[config.mk]
export PLATFORM = ihp-sg13g2
export DESIGN_NAME = pc_ctrl
export DESIGN_NICKNAME = d
export VERILOG_FILES = /design/src/rtl/pc_ctrl_pkg.sv /design/src/rtl/pc_ctrl_ret_stack.sv /design/src/rtl/pc_ctrl.sv
export SDC_FILE = /design/constraint.sdc
export NUM_CORES = 1
export LEC_CHECK = 0
export BUFFER_PORTS_ARGS = -buffer_cell sg13g2_buf_4
export CELL_PAD_IN_SITES_DETAIL_PLACEMENT = 1
export CELL_PAD_IN_SITES_GLOBAL_PLACEMENT = 1
export CORE_AREA = 20 20 83 86
export CTS_CLUSTER_DIAMETER = 120
export DETAILED_ROUTE_END_ITERATION = 7
export DIE_AREA = 0 0 103 106
export GPL_TIMING_DRIVEN = 0
export PLACE_DENSITY = 0.95
export RECOVER_POWER = 25
export SYNTH_ARGS = -nofsm -noshare
export SYNTH_HDL_FRONTEND = slang
export SYNTH_SLANG_ARGS = --single-unit
export TNS_END_PERCENT = 10
[constraint.sdc]
create_clock -name clk_i -period 2.3 [get_ports clk_i]
set_clock_uncertainty 0.15 [all_clocks]
set_input_delay 0.46 -clock clk_i [delete_from_list [all_inputs] [get_ports clk_i]]
set_output_delay 0.46 -clock clk_i [all_outputs]
set_load 0.05 [all_outputs]
[src/rtl/pc_ctrl_pkg.sv]
// Shared types for the program-counter sequencer slice.
// PC mode encoding, address/operand widths and controller state.
package pc_ctrl_pkg;

   localparam int A = 8;
   localparam int N = 16;

   typedef enum logic [1:0] {
      HALTCOUNT = 2'd0,
      INCREMENT = 2'd1,
      ABSOLUTE  = 2'd2,
      RELATIVE  = 2'd3
   } modePC;

   typedef enum logic [1:0] {
      BOOT   = 2'd0,
      RUN    = 2'd1,
      HALTED = 2'd2
   } pcCtrlState;

   function automatic logic [N-1:0] zext(input logic [A-1:0] v);
      return {{(N-A){1'b0}}, v};
   endfunction

endpackage

[src/rtl/pc_ctrl_ret_stack.sv]
// Circular return-address stack: push on full overwrites the oldest
// entry, pop on empty yields 0; both raise a sticky error.
module ret_stack
   import pc_ctrl_pkg::*;
#(
   parameter int DEPTH = 4
) (
   input  logic         clk_i,
   input  logic         n_rst_i,
   input  logic         push,
   input  logic         pop,
   input  logic [A-1:0] wdata,
   output logic [A-1:0] data,
   output logic         full,
   output logic         empty,
   output logic         err
);

   localparam int PW = $clog2(DEPTH);

   logic [A-1:0] mem [DEPTH];
   logic [PW-1:0] wp;
   logic [PW:0]   cnt;

   assign full  = cnt == (PW+1)'(DEPTH);
   assign empty = cnt == '0;
   assign data  = empty ? '0 : mem[wp - PW'(1)];

   always_ff @(posedge clk_i or negedge n_rst_i) begin
      if (!n_rst_i) begin
         wp  <= '0;
         cnt <= '0;
         err <= 1'b0;
      end else if (pop) begin
         if (empty) begin
            err <= 1'b1;
         end else begin
            wp  <= wp - PW'(1);
            cnt <= cnt - (PW+1)'(1);
         end
      end else if (push) begin
         wp <= wp + PW'(1);
         if (full) err <= 1'b1;
         else      cnt <= cnt + (PW+1)'(1);
      end
   end

   // Storage needs no reset: empty/count gate every read.
   always_ff @(posedge clk_i) begin
      if (push && !pop) mem[wp] <= wdata;
   end

endmodule

[src/rtl/pc_ctrl.sv]
// PC sequencer: arbitrates halt/jump/branch/stall into pc mode and operand.
// Optional return stack enabled by PC_CTRL_CALLSTACK_EN.
module pc_ctrl
   import pc_ctrl_pkg::*;
#(
   parameter int FLUSH_CYCLES = 1,
   parameter int STACK_DEPTH  = 4
) (
   input  logic                clk_i,
   input  logic                n_rst_i,
   input  logic [A-1:0]        addr_i,
   input  logic                stall_i,
   input  logic                rel_req_i,
   input  logic signed [N-1:0] rel_off_i,
   input  logic                abs_req_i,
   input  logic [N-1:0]        abs_tgt_i,
   input  logic                call_i,
   input  logic                ret_i,
   input  logic                halt_i,
   input  logic                resume_i,
   output modePC               mode_o,
   output logic signed [N-1:0] data_o,
   output logic                fetch_valid_o,
   output logic                halted_o,
   output logic                stack_err_o
);

   localparam int CW = $clog2(FLUSH_CYCLES + 1);

   pcCtrlState    state;
   logic [CW-1:0] flush_cnt;
   logic          run;
   logic          do_ret;
   logic [A-1:0]  pop_val;
   logic          redirect;

   assign run = (state == RUN) && !halt_i;

`ifdef PC_CTRL_CALLSTACK_EN
   logic do_push;
   logic unused_full;
   logic unused_empty;

   // ret outranks call, so a same-cycle call never pushes.
   assign do_ret  = run && ret_i;
   assign do_push = run && call_i && !ret_i;

   ret_stack #(
      .DEPTH(STACK_DEPTH)
   ) u_ret_stack (
      .clk_i  (clk_i),
      .n_rst_i(n_rst_i),
      .push   (do_push),
      .pop    (do_ret),
      .wdata  (addr_i + A'(1)),
      .data   (pop_val),
      .full   (unused_full),
      .empty  (unused_empty),
      .err    (stack_err_o)
   );
`else
   localparam int unused_depth = STACK_DEPTH;
   logic unused_sigs;

   assign unused_sigs = ret_i ^ (|addr_i);
   assign do_ret      = 1'b0;
   assign pop_val     = '0;
   assign stack_err_o = 1'b0;
`endif

   always_comb begin
      mode_o   = HALTCOUNT;
      data_o   = '0;
      redirect = 1'b0;
      if (state == RUN) begin
         priority case (1'b1)
            halt_i: mode_o = HALTCOUNT;
            do_ret: begin
               mode_o   = ABSOLUTE;
               data_o   = zext(pop_val);
               redirect = 1'b1;
            end
            call_i | abs_req_i: begin
               mode_o   = ABSOLUTE;
               data_o   = abs_tgt_i;
               redirect = 1'b1;
            end
            rel_req_i: begin
               mode_o   = RELATIVE;
               data_o   = rel_off_i;
               redirect = 1'b1;
            end
            stall_i: mode_o = HALTCOUNT;
            default: mode_o = INCREMENT;
         endcase
      end else if (state == HALTED && resume_i) begin
         mode_o = INCREMENT;
      end
   end

   assign fetch_valid_o = run && flush_cnt == '0 && !stall_i;
   assign halted_o      = state == HALTED;

   always_ff @(posedge clk_i or negedge n_rst_i) begin
      if (!n_rst_i) begin
         state     <= BOOT;
         flush_cnt <= '0;
      end else begin
         unique case (state)
            BOOT:    state <= RUN;
            RUN:     if (halt_i) state <= HALTED;
            HALTED:  if (resume_i) state <= RUN;
            default: state <= BOOT;
         endcase
         if (redirect)
            flush_cnt <= CW'(FLUSH_CYCLES);
         else if (flush_cnt != '0 && !stall_i)
            flush_cnt <= flush_cnt - CW'(1);
      end
   end

endmodule

==> run_results.csv, run 1 <==
group,metric,value,unit
global_routing,antenna_found_initial,0,
routing,antenna_left,0,
cts,clk_latency,0.13,ns
cells_and_area,fin_util,45.5,%
logic_synthesis,yosys.cell_types.count,19,
placement,dpl.cell_count,141,
sta,hold_viol_final,0,
floorplanning,tapCellCount,0,
cts,cts_tree,"built",
routing,via_count,683,
cts,cts.hold.buffers_added,0,
critical_path,r2r_end,"flush_cnt",
critical_path,rrSetupSlack,1.09,ns
sta,slew_viol_final,0,
cells_and_area,n_antenna_cell,0,
critical_path,cp_slowest_stage_delay,0.15,ns
cts,cts_buffers,3,
routing,wl_metal2,1970,um
routing,drc,0,
critical_path,crit_end,"data_o[6]",
routing,drt-vias-per-instance,4.71,
cts,cts_setup_buffers,0,
routing,routedWlPerCell,25.8,um
critical_path,rr_startpoint,"state[1]",
logic_synthesis,syn_area_per_cell,10.5,um2
logic_synthesis,netlist_instances,78,
placement,dp_hpwl,3440,um
critical_path,slowest_stage,"buf_1",
sta,fmax,481,MHz
floorplanning,die_h,106,um
cts,ctsLongestPathBuffers,2,
critical_path,path_cells,"buf_1 -> nor2_2 -> nand3_1 -> buf_4 -> buf_1 -> buf_8 -> buf_1 -> a21oi_1 -> buf_4",
global_routing,grt_pass1_vias,783,
critical_path,r2r_cells,7,
critical_path,cp_common_cell,"buf_1",
placement,port-buffer-count,59,
cts,cts.sinks,3,
critical_path,path_buf_inv,6,
routing,first_pass_iters,3,
floorplanning,ios,70,
logic_synthesis,yosysSeqAreaShare,17.9,%
critical_path,path_depth,9,
critical_path,crit_fanout,8,
critical_path,setup.worst_path.start,"halt_i",
floorplanning,row_count,16,
critical_path,end_kind,"output port",
critical_path,cp_top_family,"buffers and inverters",
status,status,"finished clean",
cells_and_area,fill_cells,282,
sta,drv_fanout,0,
floorplanning,dieArea,10900,um2
logic_synthesis,synth_top_cell_area_share,30.9,%
sta,setup_viol,0,
power_and_ir_drop,vdd_drop_max,1.42,mV
logic_synthesis,post-synth-top-count-cell,"nand2_1",
floorplanning,core,3770,um2
logic_synthesis,syn_nets,127,
critical_path,crit_type,"input pin to output port",
cells_and_area,final_cells,145,
logic_synthesis,yosys.area.top_type,"nand2_1",
power_and_ir_drop,p_per_area,272,nW/um2
sta,worst_pin_slew,0.225,ns
cells_and_area,syn_to_final_growth,109,%
logic_synthesis,ys_seq_elements,3,
job,maxCapViolations,0,
power_and_ir_drop,p_leak,132,nW
logic_synthesis,ys.flop_type,"dfrbpq_1",
logic_synthesis,synthTopCellsByArea,"nand2_1, dfrbpq_1, a21oi_1",
cts,cts-root-buf,"buf_2",
logic_synthesis,ys_top_cells_by_count,"nand2_1, a21oi_1, o21ai_1",
placement,routabilityCongestion,0.588,
routing,wl_metal4,0,um
critical_path,cp.arrival,1.47,ns
global_routing,track_usage,4.93,%
sta,relSlewSlack,91.0,%
floorplanning,initial_core_util,21.8,%
critical_path,required,1.69,ns
sta,rsz0062_at_grt,"no",
global_routing,grt_overflow,0,
cts,htree_levels,1,
global_routing,grt_max_degree,9,
routing,wl,3740,um
floorplanning,die_x,103,um
cells_and_area,num-nets-final,195,
critical_path,cp-start-kind,"input pin",
sta,period_minus_slack,2.08,ns
global_routing,grt_pass1_wl,5670,um
cts,cts_resized,0,
sta,tns,0,ns
cells_and_area,post_route_cells_drive_above_1_share,46.9,%
logic_synthesis,syn_area,822,um2
routing,wl_metal3,1770,um
routing,drtIter0Drc,40,
logic_synthesis,yosysWarnings,1,
cts,clk_transition_reported_paths,0.03,ns
hold_path,hp-class,"register to register",
sta,post-route-period-util,90.3,%
per-stage QoR:
step | setup slack, ns | instance area (um2) | hold WS [ns] | power (mW)
detailed placement | 0.207 | 1710 | 0.154 | 0.434
floorplan | 0.569 | 822 | 0.128 | 0.297
global placement | 0.565 | 1680 | 0.155 | 0.423
global route | 0.0995 | 1720 | 0.180 | 0.497
CTS | 0.205 | 1740 | 0.161 | 0.478
finish | 0.222 | 1720 | 0.156 | 0.467
logic make-up after synthesis:
logic type	synth area share (%)
flip-flops	17.9
AO/OA/AOI/OAI	22.1
AND/OR/NAND/NOR	44.8
buffers and inverters	14.3
other	0.883
final cells by class:
type / count / area [um2] / share of cell area, %
Buffer: 6 / 107 / 6.23
Clock buffer: 3 / 27.2 / 1.58
Clock inverter: 1 / 5.44 / 0.317
Inverter: 2 / 10.9 / 0.634
Multi-Input combinational cell: 66 / 550 / 32.0
Sequential cell: 3 / 147 / 8.55
Tie cell: 1 / 7.26 / 0.422
Timing Repair Buffer: 63 / 864 / 50.3
layer usage:
| layer | part of all wire [%] | up-vias | global-route usage [%] |
|---|---|---|---|
| Metal1 | - | 387 | - |
| Metal2 | 53 | 296 | 12.0 |
| Metal3 | 47 | 0 | 8.29 |
| Metal4 | 0 | 0 | 0 |
| Metal5 | 0 | - | 0 |
placed cells by master (no fill, tap or decap):
cell type	n
buf_1	8
nand2_2	1
or2_2	1
nand3b_1	1
buf_2	3
inv_1	3
a21oi_1	16
and2_1	1
buf_8	3
or3_1	1
nor2b_1	1
tielo	1
buf_4	58
nor2_2	2
nand3_1	1
o21ai_1	4
dfrbpq_1	3
nand2_1	35
nor3_1	1
nand2b_1	1
flip-flops by register name (all words and copies together) (netlist names):
signal and flops:
state 2, flush_cnt 1
power breakdown:
group | internal [mW] | switching, mW
Combinational | 0.130 | 0.174
Sequential | 0.103 | 0.0166
Clock | 0.0267 | 0.0160
Total | 0.260 | 0.207
tightest hold or removal path, stage by stage (launching register included):
cell      delay [ns]
dfrbpq_1        0.18
nand2_1         0.05
nand2_2         0.04
worst min-delay path by stage:
stage / from / to / slack (ns) / cells past startpoint
after floorplan: flush_cnt / flush_cnt / 0.13 / 2
after global placement: flush_cnt / flush_cnt / 0.15 / 2
after detailed placement: flush_cnt / flush_cnt / 0.15 / 2
after CTS: flush_cnt / flush_cnt / 0.16 / 2
after global routing: flush_cnt / flush_cnt / 0.18 / 2
final: flush_cnt / flush_cnt / 0.16 / 2
No activity file was read; power rests on OpenSTA's default activity.
==> inputs of run 2 (changes only) <==
--- a/config.mk
+++ b/config.mk
@@ -8,12 +8,12 @@
 export BUFFER_PORTS_ARGS = -buffer_cell sg13g2_buf_4
 export CELL_PAD_IN_SITES_DETAIL_PLACEMENT = 1
 export CELL_PAD_IN_SITES_GLOBAL_PLACEMENT = 1
-export CORE_AREA = 20 20 83 86
+export CORE_MARGIN = 20
+export CORE_UTILIZATION = 20
 export CTS_CLUSTER_DIAMETER = 120
 export DETAILED_ROUTE_END_ITERATION = 7
-export DIE_AREA = 0 0 103 106
 export GPL_TIMING_DRIVEN = 0
-export PLACE_DENSITY = 0.95
+export PLACE_DENSITY = 0.91
 export RECOVER_POWER = 25
 export SYNTH_ARGS = -nofsm -noshare
 export SYNTH_HDL_FRONTEND = slang
==> constraint.sdc (replaced) <==
create_clock -name clk_i -period 2.2 [get_ports clk_i]
set_clock_uncertainty 0.15 [all_clocks]
set_input_delay 0.44 -clock clk_i [delete_from_list [all_inputs] [get_ports clk_i]]
set_output_delay 0.44 -clock clk_i [all_outputs]
set_load 0.05 [all_outputs]
==> run 2 against run 1 <==
Setup slack got worse by 0.060 ns; clock-buffer cell count unchanged; via count fell by 1.0%; register-to-register slack got worse by 0.10 ns; design area unchanged; final cell count is the same; routed wire length increased by 5.1%; power up 5.8%; critical path depth unchanged; sequential power is 6% higher; clock power is 10% higher; critical path type unchanged; largest power group unchanged.
==> run_results.csv, run 2 (synthesis results as in run 1) <==
group,metric,value,unit
status,status,"finished clean",
routing,drt-vias-per-instance,4.66,
cts,cts_buffers,3,
critical_path,end_kind,"output port",
routing,wl_metal2,2190,um
power_and_ir_drop,p_sw_share,45.0,%
routing,wl_metal3,1730,um
hold_path,min_delay_worst_endpoint,"flush_cnt",
cells_and_area,reg_top3,"state: 2 flops, flush_cnt: 1 flops",
power_and_ir_drop,power_switching,222,uW
floorplanning,ios,70,
routing,drtIter0Drc,53,
power_and_ir_drop,p_per_area,287,nW/um2
floorplanning,tapCellCount,0,
cells_and_area,mostFrequentLayoutCells,"buf_4, nand2_1, a21oi_1",
cells_and_area,post_route_cells_drive_above_1_share,46.9,%
sta,post-route-period-util,92.6,%
sta,setup_viol,0,
global_routing,grt_max_degree,9,
power_and_ir_drop,power_frac_seq,25.6,%
sta,relSlewSlack,90.8,%
routing,wl,3930,um
placement,dp_hpwl,3540,um
critical_path,crit_type,"input pin to output port",
cells_and_area,largest_register_ffs,2,
global_routing,grt_pass1_wl,5970,um
routing,antenna_left,0,
power_and_ir_drop,internal_power,272,uW
cts,clk_latency,0.14,ns
routing,first_pass_iters,4,
floorplanning,row_count,16,
global_routing,antenna_found_initial,0,
cells_and_area,design_area,1720,um2
critical_path,crit_fanout,8,
floorplanning,die_h,104,um
placement,port-buffer-count,59,
hold_path,hold_path_depth,2,
sta,period_minus_slack,2.04,ns
critical_path,r2r_cells,7,
cts,cts_setup_buffers,0,
floorplanning,initial_core_util,21.3,%
critical_path,cp-start-kind,"input pin",
sta,rsz0062_at_grt,"no",
routing,wl_metal4,0,um
sta,tns,0,ns
job,maxCapViolations,0,
cells_and_area,fin_util,44.5,%
cts,cts.hold.buffers_added,0,
global_routing,track_usage,5.29,%
power_and_ir_drop,vdd_drop_max,1.39,mV
sta,slew_viol_final,0,
global_routing,grt_pass1_vias,776,
sta,worst_pin_slew,0.230,ns
placement,placed_area,1710,um2
cells_and_area,syn_to_final_growth,109,%
routing,routedWlPerCell,27.1,um
power_and_ir_drop,p_comb_share,64.9,%
floorplanning,core,3860,um2
cts,cts.sinks,3,
global_routing,grt_overflow,0,
sta,drv_fanout,0,
floorplanning,dieArea,10800,um2
placement,routabilityCongestion,0.612,
critical_path,rrSetupSlack,0.99,ns
critical_path,cp.arrival,1.45,ns
cells_and_area,top_register,"state",
routing,drc,0,
cts,clk_transition_reported_paths,0.03,ns
hold_path,min_from,"flush_cnt",
critical_path,required,1.61,ns
cts,htree_levels,1,
power_and_ir_drop,p_leak,135,nW
critical_path,rr_startpoint,"state[1]",
cts,ctsLongestPathBuffers,2,
cts,cts_tree,"built",
cells_and_area,num-nets-final,195,
power_and_ir_drop,power.total,494,uW
floorplanning,die_x,104,um
sta,hold_viol_final,0,
power_and_ir_drop,power_frac_clock,9.5,%
critical_path,r2r_end,"flush_cnt",
sta,fmax,491,MHz
cts,cts-root-buf,"buf_2",
hold_path,hp-class,"register to register",
cells_and_area,fill_cells,305,
cells_and_area,final_common_cell,"buf_4",
routing,via_count,676,
cells_and_area,n_antenna_cell,0,
cells_and_area,multi_input_area,550,um2
cells_and_area,ff_latch_area,147,um2
cts,cts_resized,0,
[run 2: cell counts in the layout (fill, tap and decap cells not counted)]
No cell type changed its count.
[run 2: layer usage]
| layer | part of all wire, % | vias to the layer above | GRT usage, % |
|---|---|---|---|
| Metal5 | 0 | - | 0 |
| Metal4 | 0 | 0 | 0 |
| Metal3 | 44 | 0 | 8.01 |
| Metal2 | 56 | 291 | 13.9 |
| Metal1 | - | 385 | - |
[run 2: power by group through the flow]
| stage | combinational, mW | sequential, mW | clock, mW |
|---|---|---|---|
| after detailed placement | 0.330 | 0.128 | 0 |
| after floorplan | 0.189 | 0.121 | 0 |
| after CTS | 0.331 | 0.127 | 0.0482 |
| after global placement | 0.315 | 0.127 | 0 |
| after global routing | 0.346 | 0.130 | 0.0530 |
| final | 0.320 | 0.127 | 0.0470 |
[run 2: area by class of cell]
class                           count  area share (%)
Tie cell                            1           0.422
Buffer                              6            6.23
Clock buffer                        3            1.58
Timing Repair Buffer               63            50.3
Sequential cell                     3            8.55
Multi-Input combinational cell     66            32.0
Inverter                            2           0.634
Clock inverter                      1           0.317
[run 2: worst max-delay path, cell delays in order]
cell,delay [ns]
buf_4,0.06
or3_1,0.15
nand3_1,0.05
buf_4,0.09
buf_1,0.17
buf_8,0.13
buf_1,0.16
a21oi_1,0.07
buf_4,0.12
[run 2: how the worst max path moves through the flow]
stage,slack (ns),start,end,cells past startpoint
6_report,0.16,call_i,data_o[5],9
5_1_grt,0.03,halt_i,data_o[0],9
3_3_place_gp,0.51,call_i,data_o[0],7
3_5_place_dp,0.14,call_i,data_o[6],9
2_1_floorplan,0.51,call_i,data_o[0],5
4_1_cts,0.14,call_i,data_o[5],9
[run 2: through the flow]
step / hold slack, ns / std cells / setup slack (ns)
after floorplan: 0.128 / 78 / 0.509
after global placement: 0.156 / 137 / 0.511
after detailed placement: 0.149 / 141 / 0.139
after CTS: 0.158 / 145 / 0.137
after global routing: 0.193 / 145 / 0.0338
final: 0.155 / 145 / 0.163
==> inputs of run 3 (changes only) <==
--- a/config.mk
+++ b/config.mk
@@ -8,7 +8,7 @@
 export BUFFER_PORTS_ARGS = -buffer_cell sg13g2_buf_4
 export CELL_PAD_IN_SITES_DETAIL_PLACEMENT = 1
 export CELL_PAD_IN_SITES_GLOBAL_PLACEMENT = 1
-export CORE_MARGIN = 20
+export CORE_MARGIN = 22
 export CORE_UTILIZATION = 20
 export CTS_CLUSTER_DIAMETER = 120
 export DETAILED_ROUTE_END_ITERATION = 7
==> constraint.sdc (replaced) <==
create_clock -name clk_i -period 2.2 [get_ports clk_i]
set_clock_uncertainty 0.15 [all_clocks]
set_input_delay 0.44 -clock clk_i [delete_from_list [all_inputs] [get_ports clk_i]]
set_output_delay 0.44 -clock clk_i [all_outputs]
set_load 0.01 [all_outputs]
==> run 3 against run 2 <==
Sequential power is essentially flat; combinational power down 28%; critical path depth unchanged; design area is 0.84% higher; sequential share of layout area down 0.072 points; die area grew 7.8%.
==> run_results.csv, run 3 (synthesis results as in run 1) <==
group,metric,value,unit
status,status,"finished clean",
critical_path,crit_type,"input pin to output port",
cts,clk_latency,0.13,ns
cts,clk_transition_reported_paths,0.03,ns
power_and_ir_drop,p_comb_share,57.4,%
floorplanning,die_h,108,um
sta,tns,0,ns
cells_and_area,num-nets-final,195,
job,maxCapViolations,0,
cts,cts.hold.buffers_added,0,
power_and_ir_drop,p_per_area,232,nW/um2
power_and_ir_drop,p_leak,132,nW
routing,routedWlPerCell,27.1,um
global_routing,grt_pass1_vias,770,
critical_path,cp_slowest_stage_delay,0.17,ns
routing,drt-vias-per-instance,4.88,
cells_and_area,n_antenna_cell,0,
routing,first_pass_iters,3,
sta,worst_pin_slew,0.212,ns
sta,fmax,498,MHz
cells_and_area,post_route_cells_drive_above_1_share,46.9,%
placement,routabilityCongestion,0.594,
power_and_ir_drop,power_switching,129,uW
cells_and_area,reg_top3,"state: 2 flops, flush_cnt: 1 flops",
floorplanning,initial_core_util,21.3,%
power_and_ir_drop,power_frac_seq,31.3,%
critical_path,cp-start-kind,"input pin",
critical_path,required,1.61,ns
critical_path,rr_startpoint,"state[1]",
sta,slew_viol_final,0,
cells_and_area,fill_cells,312,
cts,cts.sinks,3,
cells_and_area,syn_to_final_growth,111,%
floorplanning,core,3860,um2
critical_path,path_cells,"buf_4 -> or3_1 -> nand3_1 -> buf_4 -> buf_1 -> buf_8 -> buf_1 -> a21oi_1 -> buf_4",
floorplanning,dieArea,11700,um2
floorplanning,ios,70,
routing,antenna_left,0,
global_routing,track_usage,4.72,%
power_and_ir_drop,internal_power,273,uW
sta,rsz0062_at_grt,"no",
placement,placed_area,1710,um2
routing,drc,0,
hold_path,min_delay_worst_endpoint,"flush_cnt",
cts,cts_buffers,3,
sta,relSlewSlack,91.5,%
cells_and_area,largest_register_ffs,2,
cells_and_area,top_register,"state",
hold_path,hold_path_depth,2,
critical_path,cp.arrival,1.42,ns
cells_and_area,final_common_cell,"buf_4",
cts,cts_resized,0,
sta,period_minus_slack,2.01,ns
routing,via_count,708,
global_routing,grt_max_degree,9,
floorplanning,row_count,16,
power_and_ir_drop,p_sw_share,32.1,%
critical_path,crit_fanout,8,
floorplanning,tapCellCount,0,
hold_path,min_from,"flush_cnt",
floorplanning,die_x,108,um
power_and_ir_drop,power_frac_clock,11.3,%
placement,port-buffer-count,59,
hold_path,hp-class,"register to register",
sta,post-route-period-util,91.3,%
sta,drv_fanout,0,
power_and_ir_drop,vdd_drop_max,1.45,mV
cells_and_area,design_area,1730,um2
global_routing,grt_overflow,0,
routing,wl,3940,um
power_and_ir_drop,power.total,401,uW
critical_path,r2r_cells,7,
routing,drtIter0Drc,38,
cts,htree_levels,1,
critical_path,end_kind,"output port",
cts,cts_setup_buffers,0,
global_routing,antenna_found_initial,0,
critical_path,cp_common_cell,"buf_4",
cts,cts_tree,"built",
critical_path,r2r_end,"flush_cnt",
cts,cts-root-buf,"buf_2",
cells_and_area,fin_util,44.9,%
global_routing,grt_pass1_wl,5940,um
critical_path,rrSetupSlack,0.99,ns
sta,setup_viol,0,
cells_and_area,mostFrequentLayoutCells,"buf_4, nand2_1, a21oi_1",
placement,dp_hpwl,3630,um
critical_path,slowest_stage,"buf_1",
sta,hold_viol_final,0,
cts,ctsLongestPathBuffers,2,
## run 3: cell count changes in the layout (fill, tap and decap cells not counted)
cell and change:
dlygate4sd2_1 +2, buf_1 -2
## run 3: worst max path at each step
stage	from	end	slack, ns	cells past startpoint
floorplan	call_i	data_o[0]	0.74	5
global placement	call_i	data_o[4]	0.54	7
detailed placement	call_i	data_o[5]	0.17	9
CTS	call_i	data_o[1]	0.17	9
global route	call_i	data_o[3]	0.08	9
finish	call_i	data_o[1]	0.19	9
## run 3: per-stage QoR
step	cells	setup WS, ns	hold slack (ns)
after floorplan	78	0.744	0.128
after global placement	137	0.538	0.157
after detailed placement	141	0.169	0.149
after CTS	145	0.166	0.157
after global routing	145	0.0777	0.179
final	145	0.191	0.151
## run 3: critical path: cells and delay by family
family                 cells  cell delay (ns)
AO/OA/AOI/OAI              1             0.07
AND/OR/NAND/NOR            2             0.20
buffers and inverters      6             0.69
## run 3: final cells by class
class	instances	area, um2	share of cell area, %
Buffer	6	107	6.18
Tie cell	1	7.26	0.419
Sequential cell	3	147	8.48
Multi-Input combinational cell	66	550	31.7
Inverter	2	10.9	0.628
Clock buffer	3	27.2	1.57
Timing Repair Buffer	63	878	50.7
Clock inverter	1	5.44	0.314
## run 3: routing by layer
layer / global-route usage, % / wire length [um]
Metal2: 12.0 / 2160
Metal3: 7.37 / 1760
Metal4: 0.0804 / 12
Metal5: 0 / 0
## run 3: power groups by stage
stage                     clock network [mW]  logic (mW)  registers (mW)
after floorplan                            0      0.0994           0.121
after global placement                     0       0.225           0.127
after detailed placement                   0       0.237           0.127
after CTS                             0.0466       0.238           0.126
after global routing                  0.0516       0.254           0.129
final                                 0.0452       0.231           0.126
